<file path="config.mk">
export PLATFORM = ihp-sg13g2
export DESIGN_NAME = hamming_decoder_engine
export DESIGN_NICKNAME = d
export VERILOG_FILES = /design/src/rtl/hamming_decoder_engine.sv
export SDC_FILE = /design/constraint.sdc
export NUM_CORES = 1
export LEC_CHECK = 0
export ABC_AREA = 1
export BUFFER_PORTS_ARGS = -buffer_cell sg13g2_buf_4
export CAP_MARGIN = 20
export CORE_ASPECT_RATIO = 0.75
export CORE_MARGIN = 20
export CORE_UTILIZATION = 35
export CTS_CLUSTER_SIZE = 6
export DETAILED_ROUTE_END_ITERATION = 8
export GPL_TIMING_DRIVEN = 0
export SETUP_SLACK_MARGIN = 0.02
export SYNTH_ARGS = -nofsm -noshare
export SYNTH_HDL_FRONTEND = slang
export SYNTH_SLANG_ARGS = --single-unit
</file>
<file path="constraint.sdc">
create_clock -name clk -period 2.85 [get_ports clk]
set_input_delay 0.4275 -clock clk [delete_from_list [all_inputs] [get_ports clk]]
set_output_delay 0.4275 -clock clk [all_outputs]
set_load 0.005 [all_outputs]
</file>
<file path="src/rtl/hamming_decoder_engine.sv">
// Hamming(16,11) SECDED receive engine: walks codewords in data memory,
// corrects single errors, flags double errors and writes messages back.
module hamming_decoder_engine #(
    parameter int IN_BASE   = 30,
    parameter int OUT_BASE  = 0,
    parameter int NUM_WORDS = 15,
    parameter int AW        = 8
) (
    input  logic          clk,
    input  logic          rst_n,
    input  logic          req,
    output logic          done,
    output logic [AW-1:0] mem_addr,
    input  logic [7:0]    mem_rd_data,
    output logic          mem_wr_en,
    output logic [7:0]    mem_wr_data
);

    localparam int IW = (NUM_WORDS > 1) ? $clog2(NUM_WORDS) : 1;

    typedef enum logic [2:0] {
        IDLE,
        RD_LO,
        RD_HI,
        DECODE,
        WR_LO,
        WR_HI,
        DONE
    } state_t;

    state_t        state;
    state_t        nxt;
    logic [IW-1:0] idx;
    logic [7:0]    c_lo;
    logic [7:0]    c_hi;
    logic [10:0]   dat;
    logic [1:0]    flg;

    logic          last;
    logic [AW-1:0] off;
    logic [AW-1:0] in_lo;
    logic [AW-1:0] out_lo;

    assign last   = (idx == IW'(NUM_WORDS - 1));
    assign off    = AW'({idx, 1'b0});
    assign in_lo  = AW'(IN_BASE) + off;
    assign out_lo = AW'(OUT_BASE) + off;

    logic [15:0] cw;
    logic [15:0] cc;
    logic [3:0]  syn;
    logic        par;
    logic [10:0] dec_data;
    logic [1:0]  dec_flg;

    always_comb begin
        cw  = {c_hi, c_lo};
        syn = 4'd0;
        for (int k = 1; k < 16; k++) begin
            if (cw[k]) syn = syn ^ 4'(k);
        end
        par = ^cw;
        cc  = cw;
        // syndrome 0 with odd parity means only p0 flipped
        if (par && (syn != 4'd0)) cc[syn] = ~cc[syn];
        dec_data = {cc[15:9], cc[7:5], cc[3]};
        if (par) begin
            dec_flg = 2'b01;
        end else if (syn != 4'd0) begin
            dec_flg = 2'b10;
        end else begin
            dec_flg = 2'b00;
        end
    end

    always_comb begin
        nxt = state;
        case (state)
            IDLE:    if (req) nxt = RD_LO;
            RD_LO:   nxt = RD_HI;
            RD_HI:   nxt = DECODE;
            DECODE:  nxt = WR_LO;
            WR_LO:   nxt = WR_HI;
            WR_HI:   nxt = last ? DONE : RD_LO;
            DONE:    if (req) nxt = RD_LO;
            default: nxt = IDLE;
        endcase
    end

    always_comb begin
        mem_addr    = '0;
        mem_wr_en   = 1'b0;
        mem_wr_data = 8'd0;
        done        = 1'b0;
        case (state)
            RD_LO: mem_addr = in_lo;
            RD_HI: mem_addr = in_lo + AW'(1);
            WR_LO: begin
                mem_addr    = out_lo;
                mem_wr_en   = 1'b1;
                mem_wr_data = dat[7:0];
            end
            WR_HI: begin
                mem_addr    = out_lo + AW'(1);
                mem_wr_en   = 1'b1;
                mem_wr_data = {flg, 3'b000, dat[10:8]};
            end
            DONE:    done = 1'b1;
            default: ;
        endcase
    end

    always_ff @(posedge clk or negedge rst_n) begin
        if (!rst_n) begin
            state <= IDLE;
            idx   <= '0;
            c_lo  <= 8'd0;
            c_hi  <= 8'd0;
            dat   <= 11'd0;
            flg   <= 2'b00;
        end else begin
            state <= nxt;
            case (state)
                RD_LO: c_lo <= mem_rd_data;
                RD_HI: c_hi <= mem_rd_data;
                DECODE: begin
                    dat <= dec_data;
                    flg <= dec_flg;
                end
                WR_HI: if (!last) idx <= idx + IW'(1);
                DONE:  if (req) idx <= '0;
                default: ;
            endcase
        end
    end

endmodule

</file>
Yosys cells after proc, flatten, opt, wreduce, memory -nomap -nowiden:

Index checks and enable logic that the tools add are counted.

* output and inout port bits: 18
* register bits: 36
* bits in read-only memories: 0
* RAM bits: 0
* bits in latches: 0
* memories: 0

* muxes and demuxes: 33
* add/sub/neg operators: 4
* bitwise gates (word level): 15
* shift-type cells: 0
* multipliers: 0
* $lt $le $gt $ge: 2
* div/mod/pow operators: 0
* equality and inequality tests: 10
* reduce and logical (&&, ||, !) cells: 9

Operator list (number)
* $mux W4: 10
* $pmux W7 S4: 1
* $mux W3: 6
* $pmux W3 S6: 1
* $bwmux W16: 1
* $mux W16: 1
* $pmux W8 S2: 1
* $reduce_xor A16 Y1: 1
* $not A2 Y2: 6
* $not A3 Y3: 4
* $eq A3 B3 Y1 const B: 3
* $mux W2: 4
* $pmux W4 S2: 1
* $add A6 B1 Y7 const B: 1
* $add A5 B1 Y6 const B: 1
* $add A5 B5 Y6 const A: 1
* $eq A3 B2 Y1 const B: 2
* $lt A4 B5 Y1 const B: 1
* $mux W1: 5
* $add A4 B1 Y4 const B: 1
* $bmux W1 S4: 1
* $demux W1 S4: 1
* $eq A4 B4 Y1 const B: 1
* $ge A4 B1 Y1 const B: 1
* 12 further kinds: 17

Longest topological paths before layout:

Gate-level depths: netlist of run 1.

* depth after elaboration: 32
* gate-level depth with buffers: 18
* depth with buffers taken out: 17

Worst setup path after synthesis of run 1:

OpenSTA, ideal clock, no wires.

* path kind: register to register
* start point: register c_lo[7]
* end point: register dat[7]
* required time: 2.733 ns
* setup slack: 1.294 ns
* cell stages (with the launch flop): 15
* period minus slack after synthesis: 1.556 ns
* arrival: 1.438 ns
* library setup time: 0.117 ns
* path through: dfrbpq_1 xnor2_1 xor2_1 xor2_1 inv_2 nand3_1 nand2_1 nor2_2 nor2b_2 nor2_1 nand2_2 buf_8 nand2_2 nand2_2 nand2_2

* cells in the longest elaborated chain, start to end: 19
* elaborated cells between the ends (all ways): 29

RTL lines
* from (decl): RTL line 34 `logic [7:0] c_lo;`
* from (signal assigned): RTL line 124 `RD_LO: c_lo <= mem_rd_data;`
* $mux W3: RTL line 60 `if (cw[k]) syn = syn ^ 4'(k);`
* $mux W4: RTL line 60
* $not A2 Y2 (no line) or $mux W4 (tied branches)
* $mux W4 or $not A2 Y2 (tied branches)
* $mux W4: RTL line 60
* $not A3 Y3 (no line) or $not A2 Y2 (tied branches)
* $mux W4: RTL line 60
* $mux W4 or $not A3 Y3 (tied branches)
* (+3 left out)
* $not A4 Y4 (no line)
* $mux W4: RTL line 60
* $lt A4 B5 Y1 (not written as such) or $ge A4 B1 Y1 (tied branches): RTL line 65 `if (par && (syn != 4'd0)) cc[syn] = ~cc[syn];`
* $logic_and A1 B1 Y1 (not written as such): RTL line 65
* $mux W1 (not written as such): RTL line 65
* $demux W1 S4: RTL line 65
* $bwmux W16: RTL line 65
* $mux W16 (*): RTL line 65
* to (signal assigned): RTL line 127 `dat <= dec_data;`
* to (decl): RTL line 36 `logic [10:0] dat;`

Mark *: on every way between the ends. The rest lies on a longest branch, timed or not. The select of a mux whose other input is x is not followed.
A chain may end at the register's enable or synchronous reset.

Worst setup path in the final report of run 1:

* start point: register c_lo[7]
* end point: register dat[8]

The elaborated chain is that of the path after synthesis.

==> flow_metrics.env, run 1 <==
export IMPL_nWellTaps=0
export IMPL_chipHeight_microns=137
export IMPL_grt_use_metal2_pct=11.9
export IMPL_setup_tns_ns=0
export IMPL_fmax_ghz=0.482
export IMPL_wl_per_cell_microns=22.2
export IMPL_die_area_sq_um=23300
export IMPL_io_pins=29
export IMPL_cp_required_ns=2.96
export IMPL_drv_cap=0
export IMPL_wirelength_mm=8.88
export IMPL_via_per_inst=5.53
export IMPL_rows=25
export IMPL_nets=408
export IMPL_holdBufCountCts=0
export IMPL_synth_simple_gate_area_share_pct=33.8
export IMPL_drt_iter0_drc=95
export IMPL_postRouteAntennaNets=0
export IMPL_core_area_sq_um=12200
export IMPL_setup_violations=0
export IMPL_hp_start="dat[2]"
export IMPL_grt_pass1_wl_mm=14.5
export IMPL_ys_top_cells_by_area="dfrbpq_1 (40%), nand2_1 (14%), nand2_2 (6.6%)"
export IMPL_drc=0
export IMPL_grt_busiest_layer="Metal2"
export IMPL_critPathMaxFanout=8
export IMPL_drive_above_1_share_pct=17.0
export IMPL_post_route_period_util_pct=72.7
export IMPL_cts_resized=0
export IMPL_seq_area_frac_synth_pct=39.8
export IMPL_clk_path_buf_depth=2
export IMPL_cts_sinks=36
export IMPL_initial_utilization_pct=36.2
export IMPL_synthXorXnorAreaFrac_pct=8.85
export IMPL_r2r_end="dat[8]"
export IMPL_worstMarginPinSlew_ns=0.407
export IMPL_holdPathEnd="dat[2]"
export IMPL_r2r_cells=17
export IMPL_max_slew_margin_pct=83.8
export IMPL_yosysTopAreaCellShare_pct=39.8
export IMPL_cts_setup_buffers=0
export IMPL_reg2reg_from="c_lo[7]"
export IMPL_cts_root_buffer="buf_4"
export IMPL_cp_end_kind="flip-flop"
export IMPL_path_class="reg2reg"
export IMPL_wirelength_metal2_mm=4.21
export IMPL_synth_area_sq_um=4430
export IMPL_numCtsBuffers=9
export IMPL_numPortBuffers=26
export IMPL_rsz0062_at_grt="false"
export IMPL_cts_clk_slew_worst_paths_ns=0.05
export IMPL_cts_tree="done"
export IMPL_r2r_setup_slack_ns=0.78
export IMPL_first_pass_iters=4
export IMPL_htree_levels=3
export IMPL_whs_path_depth=2
export IMPL_grt_overflow=0
export IMPL_synth_cells=346
export IMPL_first_global_vias=2369
export IMPL_gp_congestion=0.490
export IMPL_hold_viol_final=0
export IMPL_synth_compound_area_share_pct=9.05
export IMPL_yosysTopAreaCell="dfrbpq_1"
export IMPL_grt_usage_pct=5.51
export IMPL_syn_area_per_cell_sq_um=12.8
export IMPL_diodes=0
export IMPL_gr_usage_metal4_pct=0
export IMPL_wl_metal4_microns=103
export IMPL_synth_comb_area_leader="simple AND/OR/NAND/NOR gates"
export IMPL_die_x_microns=170
export IMPL_status="finished clean"
export IMPL_clk_latency_ns=0.24
export IMPL_area_growth_pct=14.3
export IMPL_grt_antenna_before_repair=0
export IMPL_grt_max_degree=9
export IMPL_yosys_warnings=1
export IMPL_hpwl_mm=7.24
export IMPL_slew_viol_final=0
export IMPL_use_metal3_pct=10.2
export IMPL_crit_path_start_kind="flip-flop"
export IMPL_fin_skew_ns=0.0114
export IMPL_ys_seq_elements=36
export IMPL_hp_class="reg2reg"
export IMPL_synthMuxAreaShare_pct=0.819
export IMPL_post_route_min_period_ns=2.07
export IMPL_vias=2207
export IMPL_metal3_length_mm=4.56
export IMPL_drv_fanout=0
export IMPL_cp_arrival_ns=2.19
export IMPL_yosysUniqueCellTypes=25
placed cells by master (no fill, tap or decap), types with 2 or more instances in the layout:
cell / instances
xnor2_1: 17
nand2_1: 83
xor2_1: 10
buf_4: 35
a21oi_1: 19
nor2b_1: 7
mux2_1: 2
inv_1: 51
buf_1: 19
nor2b_2: 2
nand3_1: 14
nand2b_1: 2
o21ai_1: 24
nand2_2: 27
nor2_2: 2
tielo: 2
nor2_1: 33
nor3_1: 7
dfrbpq_1: 36
registers in the layout, indices dropped and copies added (netlist names):
| signal | cells |
|---|---|
| c_hi | 8 |
| idx | 4 |
| c_lo | 8 |
| state | 3 |
| dat | 11 |
| flg | 2 |
metal layers:
| layer | up-vias | part of all wire (%) |
|---|---|---|
| Metal1 | 1206 | - |
| Metal2 | 979 | 47 |
| Metal3 | 20 | 51 |
| Metal4 | 2 | 1.2 |
| Metal5 | - | 0.045 |
worst max-delay path, stage by stage (launching register included):
cell	delay, ns
dfrbpq_1	0.25
xnor2_1	0.18
xor2_1	0.16
xor2_1	0.19
buf_1	0.20
inv_2	0.08
nor2_2	0.11
nand2_1	0.07
nand2_1	0.06
nor2_1	0.04
nor2b_2	0.04
nor2_1	0.05
nand2_2	0.05
buf_8	0.07
buf_1	0.22
nand2_2	0.09
nand2_2	0.04
nand2_2	0.04
synthesized netlist by cell type (all sizes together):
library cell / n
tielo: 1
buf: 7
nand2: 110
mux2: 2
dfrbpq: 36
nand2b: 2
nor2b: 9
a21oi: 19
nor2: 35
xor2: 10
and3: 1
and2: 1
nand3: 14
o21ai: 24
inv: 48
nand4: 1
nor4: 1
xnor2: 17
a22oi: 1
nor3: 7
final cells by class:
type	count	area (sq um)
Clock inverter	4	21.8
Timing Repair Buffer	39	472
Sequential cell	36	1760
Multi-Input combinational cell	254	2330
Inverter	48	263
Clock buffer	9	131
Buffer	7	67.1
Tie cell	2	14.5
Fill cell	803	7190
stage by stage:
step	std cells	hold slack [ns]	setup WS, ns	instance area (sq um)	utilization, %
detailed placement	386	0.288	0.828	4910	40.1
global placement	373	0.285	1.01	4810	39.3
finish	399	0.297	0.777	5060	41.3
CTS	399	0.301	0.743	5060	41.3
global route	399	0.315	0.609	5060	41.3
floorplan	347	0.272	1.29	4440	-
logic make-up (layout without fill, tap and decap cells):
family                 after synthesis  after routing
flip-flops                          36             36
XOR/XNOR                            27             27
other                                1              2
AND/OR/NAND/NOR                    181            181
buffers and inverters               55            107
AO/OA/AOI/OAI                       44             44
multiplexers                         2              2
worst max path at each step:
stage / startpoint / end / slack (ns) / depth (start not counted)
floorplan: c_lo[7] / dat[7] / 1.29 / 14
detailed placement: c_lo[3] / dat[8] / 0.83 / 17
finish: c_lo[7] / dat[8] / 0.78 / 17
global route: c_hi[7] / dat[8] / 0.61 / 17
global placement: c_hi[7] / dat[3] / 1.01 / 14
CTS: state[1] / mem_addr[0] / 0.74 / 9
Power of run 1 is left out: the tool's default activity adds up to more than one toggle a clock period on the data nets, which glitch-free logic cannot reach.
==> inputs of run 2 (changes only) <==
Clock period 2.85 ns to 1.9 ns, I/O delays scaled along.
==> run 2 against run 1 <==
  * Clock skew is essentially flat
  * Global-route usage is essentially flat
  * Maximum frequency grew 14%
  * Non-clock buffer count grew 9
  * Sequential share of layout area shrank 0.77 points
  * Critical endpoint unchanged
  * Die area is the same
  * Utilization grew 1.2 points
  * Clock-buffer cell count is the same
  * Critical path depth shrank 2
  * Flip-flop and latch count is the same
  * Final area grew 2.8%
  * Final cell count grew 2.3%
  * Largest cell class unchanged
  * Critical path type unchanged
==> flow_metrics.env, run 2 (synthesis gave the netlist of run 1 again) <==
export IMPL_area_growth_pct=17.5
export IMPL_cp_common_cell="nand2_2"
export IMPL_gr_usage_metal4_pct=0
export IMPL_utilization_pct=42.5
export IMPL_wirelength_mm=9.13
export IMPL_final_common_cell="nand2_1"
export IMPL_nets=417
export IMPL_fin_cells=408
export IMPL_gp_congestion=0.490
export IMPL_max_stage_delay_ns=0.24
export IMPL_die_x_microns=170
export IMPL_core_area_sq_um=12200
export IMPL_slew_viol_final=0
export IMPL_crit_chain="xnor2_1 -> buf_1 -> xnor2_1 -> xor2_1 -> buf_1 -> inv_2 -> nor2_2 -> nor2b_2 -> nor2_1 -> nand2_2 -> buf_8 -> buf_4 -> nand2_2 -> nand2_2 -> nand2_2"
export IMPL_path_class="reg2reg"
export IMPL_holdBufCountCts=0
export IMPL_drv_cap=0
export IMPL_wl_per_cell_microns=22.4
export IMPL_grt_busiest_layer="Metal2"
export IMPL_initial_utilization_pct=36.2
export IMPL_postRouteAntennaNets=0
export IMPL_nWellTaps=0
export IMPL_status="finished clean"
export IMPL_drv_fanout=0
export IMPL_max_slew_margin_pct=88.9
export IMPL_die_area_sq_um=23300
export IMPL_post_route_period_util_pct=95.3
export IMPL_grt_use_metal2_pct=12.0
export IMPL_vias=2242
export IMPL_numCtsBuffers=9
export IMPL_post_route_min_period_ns=1.81
export IMPL_cp_required_ns=2.02
export IMPL_fin_skew_ns=0.0119
export IMPL_first_global_vias=2382
export IMPL_diodes=0
export IMPL_drive_above_1_share_pct=22.1
export IMPL_largestRegisters="dat x11, c_hi x8, c_lo x8"
export IMPL_critPathMaxFanout=8
export IMPL_crit_path_start_kind="flip-flop"
export IMPL_hpwl_mm=7.24
export IMPL_cp_end_kind="flip-flop"
export IMPL_cts_sinks=36
export IMPL_hold_viol_final=0
export IMPL_dp_cells=386
export IMPL_drc=0
export IMPL_via_per_inst=5.50
export IMPL_most_common_layout_cells="nand2_1 (82), inv_1 (50), buf_4 (37)"
export IMPL_worstMarginPinSlew_ns=0.278
export IMPL_clk_latency_ns=0.24
export IMPL_setup_violations=0
export IMPL_cts_root_buffer="buf_4"
export IMPL_cts_clk_slew_worst_paths_ns=0.05
export IMPL_regMostFlops="dat"
export IMPL_grt_usage_pct=5.53
export IMPL_grt_antenna_before_repair=0
export IMPL_htree_levels=3
export IMPL_grt_overflow=0
export IMPL_grt_pass1_wl_mm=14.6
export IMPL_place_ws_ns=-0.122
export IMPL_io_pins=29
export IMPL_fmax_ghz=0.552
export IMPL_first_pass_iters=4
export IMPL_clk_path_buf_depth=2
export IMPL_grt_max_degree=9
export IMPL_cp_slowest_cell="xor2_1"
export IMPL_setup_ws_ns=0.0893
export IMPL_hp_class="in2reg"
export IMPL_cts_tree="done"
export IMPL_use_metal3_pct=10.3
export IMPL_rows=25
export IMPL_largest_reg_flops=11
export IMPL_drt_iter0_drc=113
export IMPL_setup_tns_ns=0
export IMPL_cp_arrival_ns=1.93
export IMPL_chipHeight_microns=137
export IMPL_numPortBuffers=26
## run 2: layout make-up
type | count | area, sq um
buffer | 7 | 67.1
fill | 797 | 7050
tie | 2 | 14.5
clock inverter | 4 | 21.8
inverter | 48 | 265
multi-input combinational | 254 | 2380
sequential | 36 | 1770
clock buffer | 9 | 131
timing repair buffer | 48 | 555
## run 2: timing repair
item / 4_1_cts / 5_1_grt
setup endpoints to repair: 9 / 16
setup buffers: 3 / 6
gates resized for setup: 4 / 20
pin swaps: 3 / 8
## run 2: through the flow
stage                     hold WS (ns)  cell area (sq um)
final                            0.204               5200
after global placement           0.285               4810
after CTS                        0.197               5090
after detailed placement         0.288               4910
after global routing             0.201               5200
after floorplan                  0.272               4440
## run 2: critical path, delay by kind of cell (launching register included)
family / cells / cell delay [ns]
xor+xnor: 3 / 0.52
buf+inv: 5 / 0.49
simple gates: 7 / 0.45
flops: 1 / 0.22
## run 2: layer usage
| metal | routed length [microns] | vias up |
|---|---|---|
| Metal1 | - | 1222 |
| Metal3 | 4600 | 22 |
| Metal5 | 0 | - |
| Metal2 | 4430 | 998 |
| Metal4 | 99 | 0 |
## run 2: worst paths after layout
check / startpoint / end / slack, ns / cells after the start
worst min register to register: dat[2] / dat[2] / 0.30 / 2
min in group asynchronous: rst_n / c_lo[5] / 0.41 / 2
worst max-delay path: c_hi[7] / dat[8] / 0.09 / 15
worst min-delay path: mem_rd_data[5] / c_lo[5] / 0.20 / 3
max in group asynchronous: rst_n / c_hi[5] / 1.18 / 3
worst max register to register: c_hi[7] / dat[8] / 0.09 / 15
Power of run 2 is left out for the same reason.
==> inputs of run 3 (changes only) <==
Settings changed: CORE_UTILIZATION 35 to 45, PLACE_DENSITY from default to 0.67.
==> run 3 against run 2 <==
  * Utilization increased by 12 points
  * Maximum frequency increased by 1.7%
  * Register-to-register slack improved by 0.03 ns
  * Final area decreased by 0.31%
  * Critical path depth increased by 2
  * Via count decreased by 1.5%
  * First-iteration DRC count decreased by 20%
  * Wire length decreased by 1.3%
  * Flip-flop and latch count unchanged
  * Clock-buffer cell count unchanged
  * Global-route usage increased by 1.1 points
  * Highest routed layer unchanged
==> flow_metrics.env, run 3 (synthesis gave the netlist of run 1 again) <==
export IMPL_most_common_layout_cells="nand2_1 (82), inv_1 (51), buf_4 (37)"
export IMPL_regMostFlops="dat"
export IMPL_post_route_period_util_pct=93.7
export IMPL_nFillCells=559
export IMPL_hpwl_mm=7.29
export IMPL_critPathMaxFanout=8
export IMPL_diodes=0
export IMPL_drv_fanout=0
export IMPL_chipHeight_microns=126
export IMPL_slew_viol_final=0
export IMPL_nWellTaps=0
export IMPL_wirelength_mm=9.01
export IMPL_die_area_sq_um=19500
export IMPL_fmax_ghz=0.562
export IMPL_setup_tns_ns=0
export IMPL_grt_max_degree=9
export IMPL_path_class="reg2reg"
export IMPL_crit_path_start_kind="flip-flop"
export IMPL_initial_utilization_pct=46.6
export IMPL_r2r_cells=17
export IMPL_drt_iter0_drc=90
export IMPL_htree_levels=3
export IMPL_postRouteAntennaNets=0
export IMPL_holdBufCountCts=0
export IMPL_hp_class="in2reg"
export IMPL_reg2reg_from="c_hi[7]"
export IMPL_first_pass_iters=4
export IMPL_cts_root_buffer="buf_4"
export IMPL_largestRegisters="dat x11, c_hi x8, c_lo x8"
export IMPL_grt_antenna_before_repair=0
export IMPL_io_pins=29
export IMPL_area_growth_pct=17.1
export IMPL_clk_latency_ns=0.23
export IMPL_fin_cells=408
export IMPL_via_per_inst=5.41
export IMPL_crit_start="c_hi[7]"
export IMPL_setup_violations=0
export IMPL_cp_arrival_ns=1.89
export IMPL_fin_skew_ns=0.00435
export IMPL_numCtsBuffers=9
export IMPL_status="finished clean"
export IMPL_grt_pass1_wl_mm=14.4
export IMPL_drc=0
export IMPL_clk_path_buf_depth=2
export IMPL_vias=2209
export IMPL_r2r_setup_slack_ns=0.12
export IMPL_holdPathEnd="c_hi[2]"
export IMPL_worstMarginPinSlew_ns=0.407
export IMPL_cts_sinks=36
export IMPL_nets=417
export IMPL_core_area_sq_um=9500
export IMPL_utilization_pct=54.6
export IMPL_gp_congestion=0.488
export IMPL_grt_usage_pct=6.62
export IMPL_stdcell_area_sq_um=5190
export IMPL_rows=22
export IMPL_cp_end_kind="flip-flop"
export IMPL_numPortBuffers=26
export IMPL_place_area_sq_um=4910
export IMPL_max_slew_margin_pct=83.8
export IMPL_drv_cap=0
export IMPL_hp_start="mem_rd_data[2]"
export IMPL_final_common_cell="nand2_1"
export IMPL_die_x_microns=155
export IMPL_cp_required_ns=2.01
export IMPL_whs_path_depth=3
export IMPL_first_global_vias=2308
export IMPL_hold_viol_final=0
export IMPL_dp_cells=386
export IMPL_drive_above_1_share_pct=21.3
export IMPL_r2r_end="dat[3]"
export IMPL_cts_tree="done"
export IMPL_cts_clk_slew_worst_paths_ns=0.04
export IMPL_wl_per_cell_microns=22.1
export IMPL_post_route_min_period_ns=1.78
export IMPL_rsz0062_at_grt="true"
export IMPL_largest_reg_flops=11
export IMPL_grt_overflow=0
==> run 3: cell count changes in the layout (fill, tap and decap cells not counted) <==
cell	before	now
nor2_2	10	7
dfrbpq_1	31	29
nor3_2	1	0
dfrbpq_2	5	7
inv_1	50	51
inv_2	2	1
nor3_1	6	7
nor2_1	25	28
==> run 3: how the worst max path moves through the flow <==
| stage | end | slack (ns) | cells past startpoint |
|---|---|---|---|
| after global routing | dat[7] | -0.009 | 17 |
| after global placement | dat[5] | 0.07 | 14 |
| after floorplan | dat[7] | 0.34 | 14 |
| final | dat[3] | 0.12 | 17 |
| after detailed placement | dat[3] | -0.16 | 17 |
| after CTS | dat[3] | 0.03 | 17 |
==> run 3: routing by layer <==
metal / up-vias / global-route usage, % / wire length (microns)
Metal5: - / 0 / 0
Metal4: 0 / 0 / 76
Metal3: 25 / 12.1 / 4610
Metal2: 962 / 14.6 / 4320
Metal1: 1222 / - / -
==> run 3: metrics by stage <==
step                      setup slack [ns]  hold slack [ns]
after global routing              -0.00923            0.201
after CTS                           0.0284            0.209
after floorplan                      0.344            0.272
after global placement              0.0746            0.285
after detailed placement            -0.163            0.289
final                                0.120            0.219
==> run 3: worst max-delay path: stages, from the launching register on <==
cell,delay [ns]
dfrbpq_2,0.21
xnor2_1,0.17
xnor2_1,0.14
xor2_1,0.15
buf_2,0.14
buf_1,0.10
nor2_1,0.05
nand2_1,0.04
nand2_1,0.05
nor2_1,0.09
nor2b_2,0.04
nor2_1,0.09
nand2_2,0.08
buf_8,0.09
buf_4,0.11
nand2_2,0.04
nand2_2,0.05
nand2_2,0.03
==> run 3: layout make-up <==
class,instances,area [sq um],area share [%]
clock inverter,4,21.8,0.420
multi-input combinational,254,2360,45.5
clock buffer,9,131,2.52
timing repair buffer,48,555,10.7
inverter,48,263,5.07
buffer,7,67.1,1.29
sequential,36,1780,34.3
tie,2,14.5,0.280
==> run 3: timing repair <==
item / in CTS / in global routing
setup endpoints to repair: 9 / 14
setup buffers: 3 / 6
pin swaps: 4 / 10
gates resized for setup: 3 / 18
Power of run 3 is left out for the same reason.
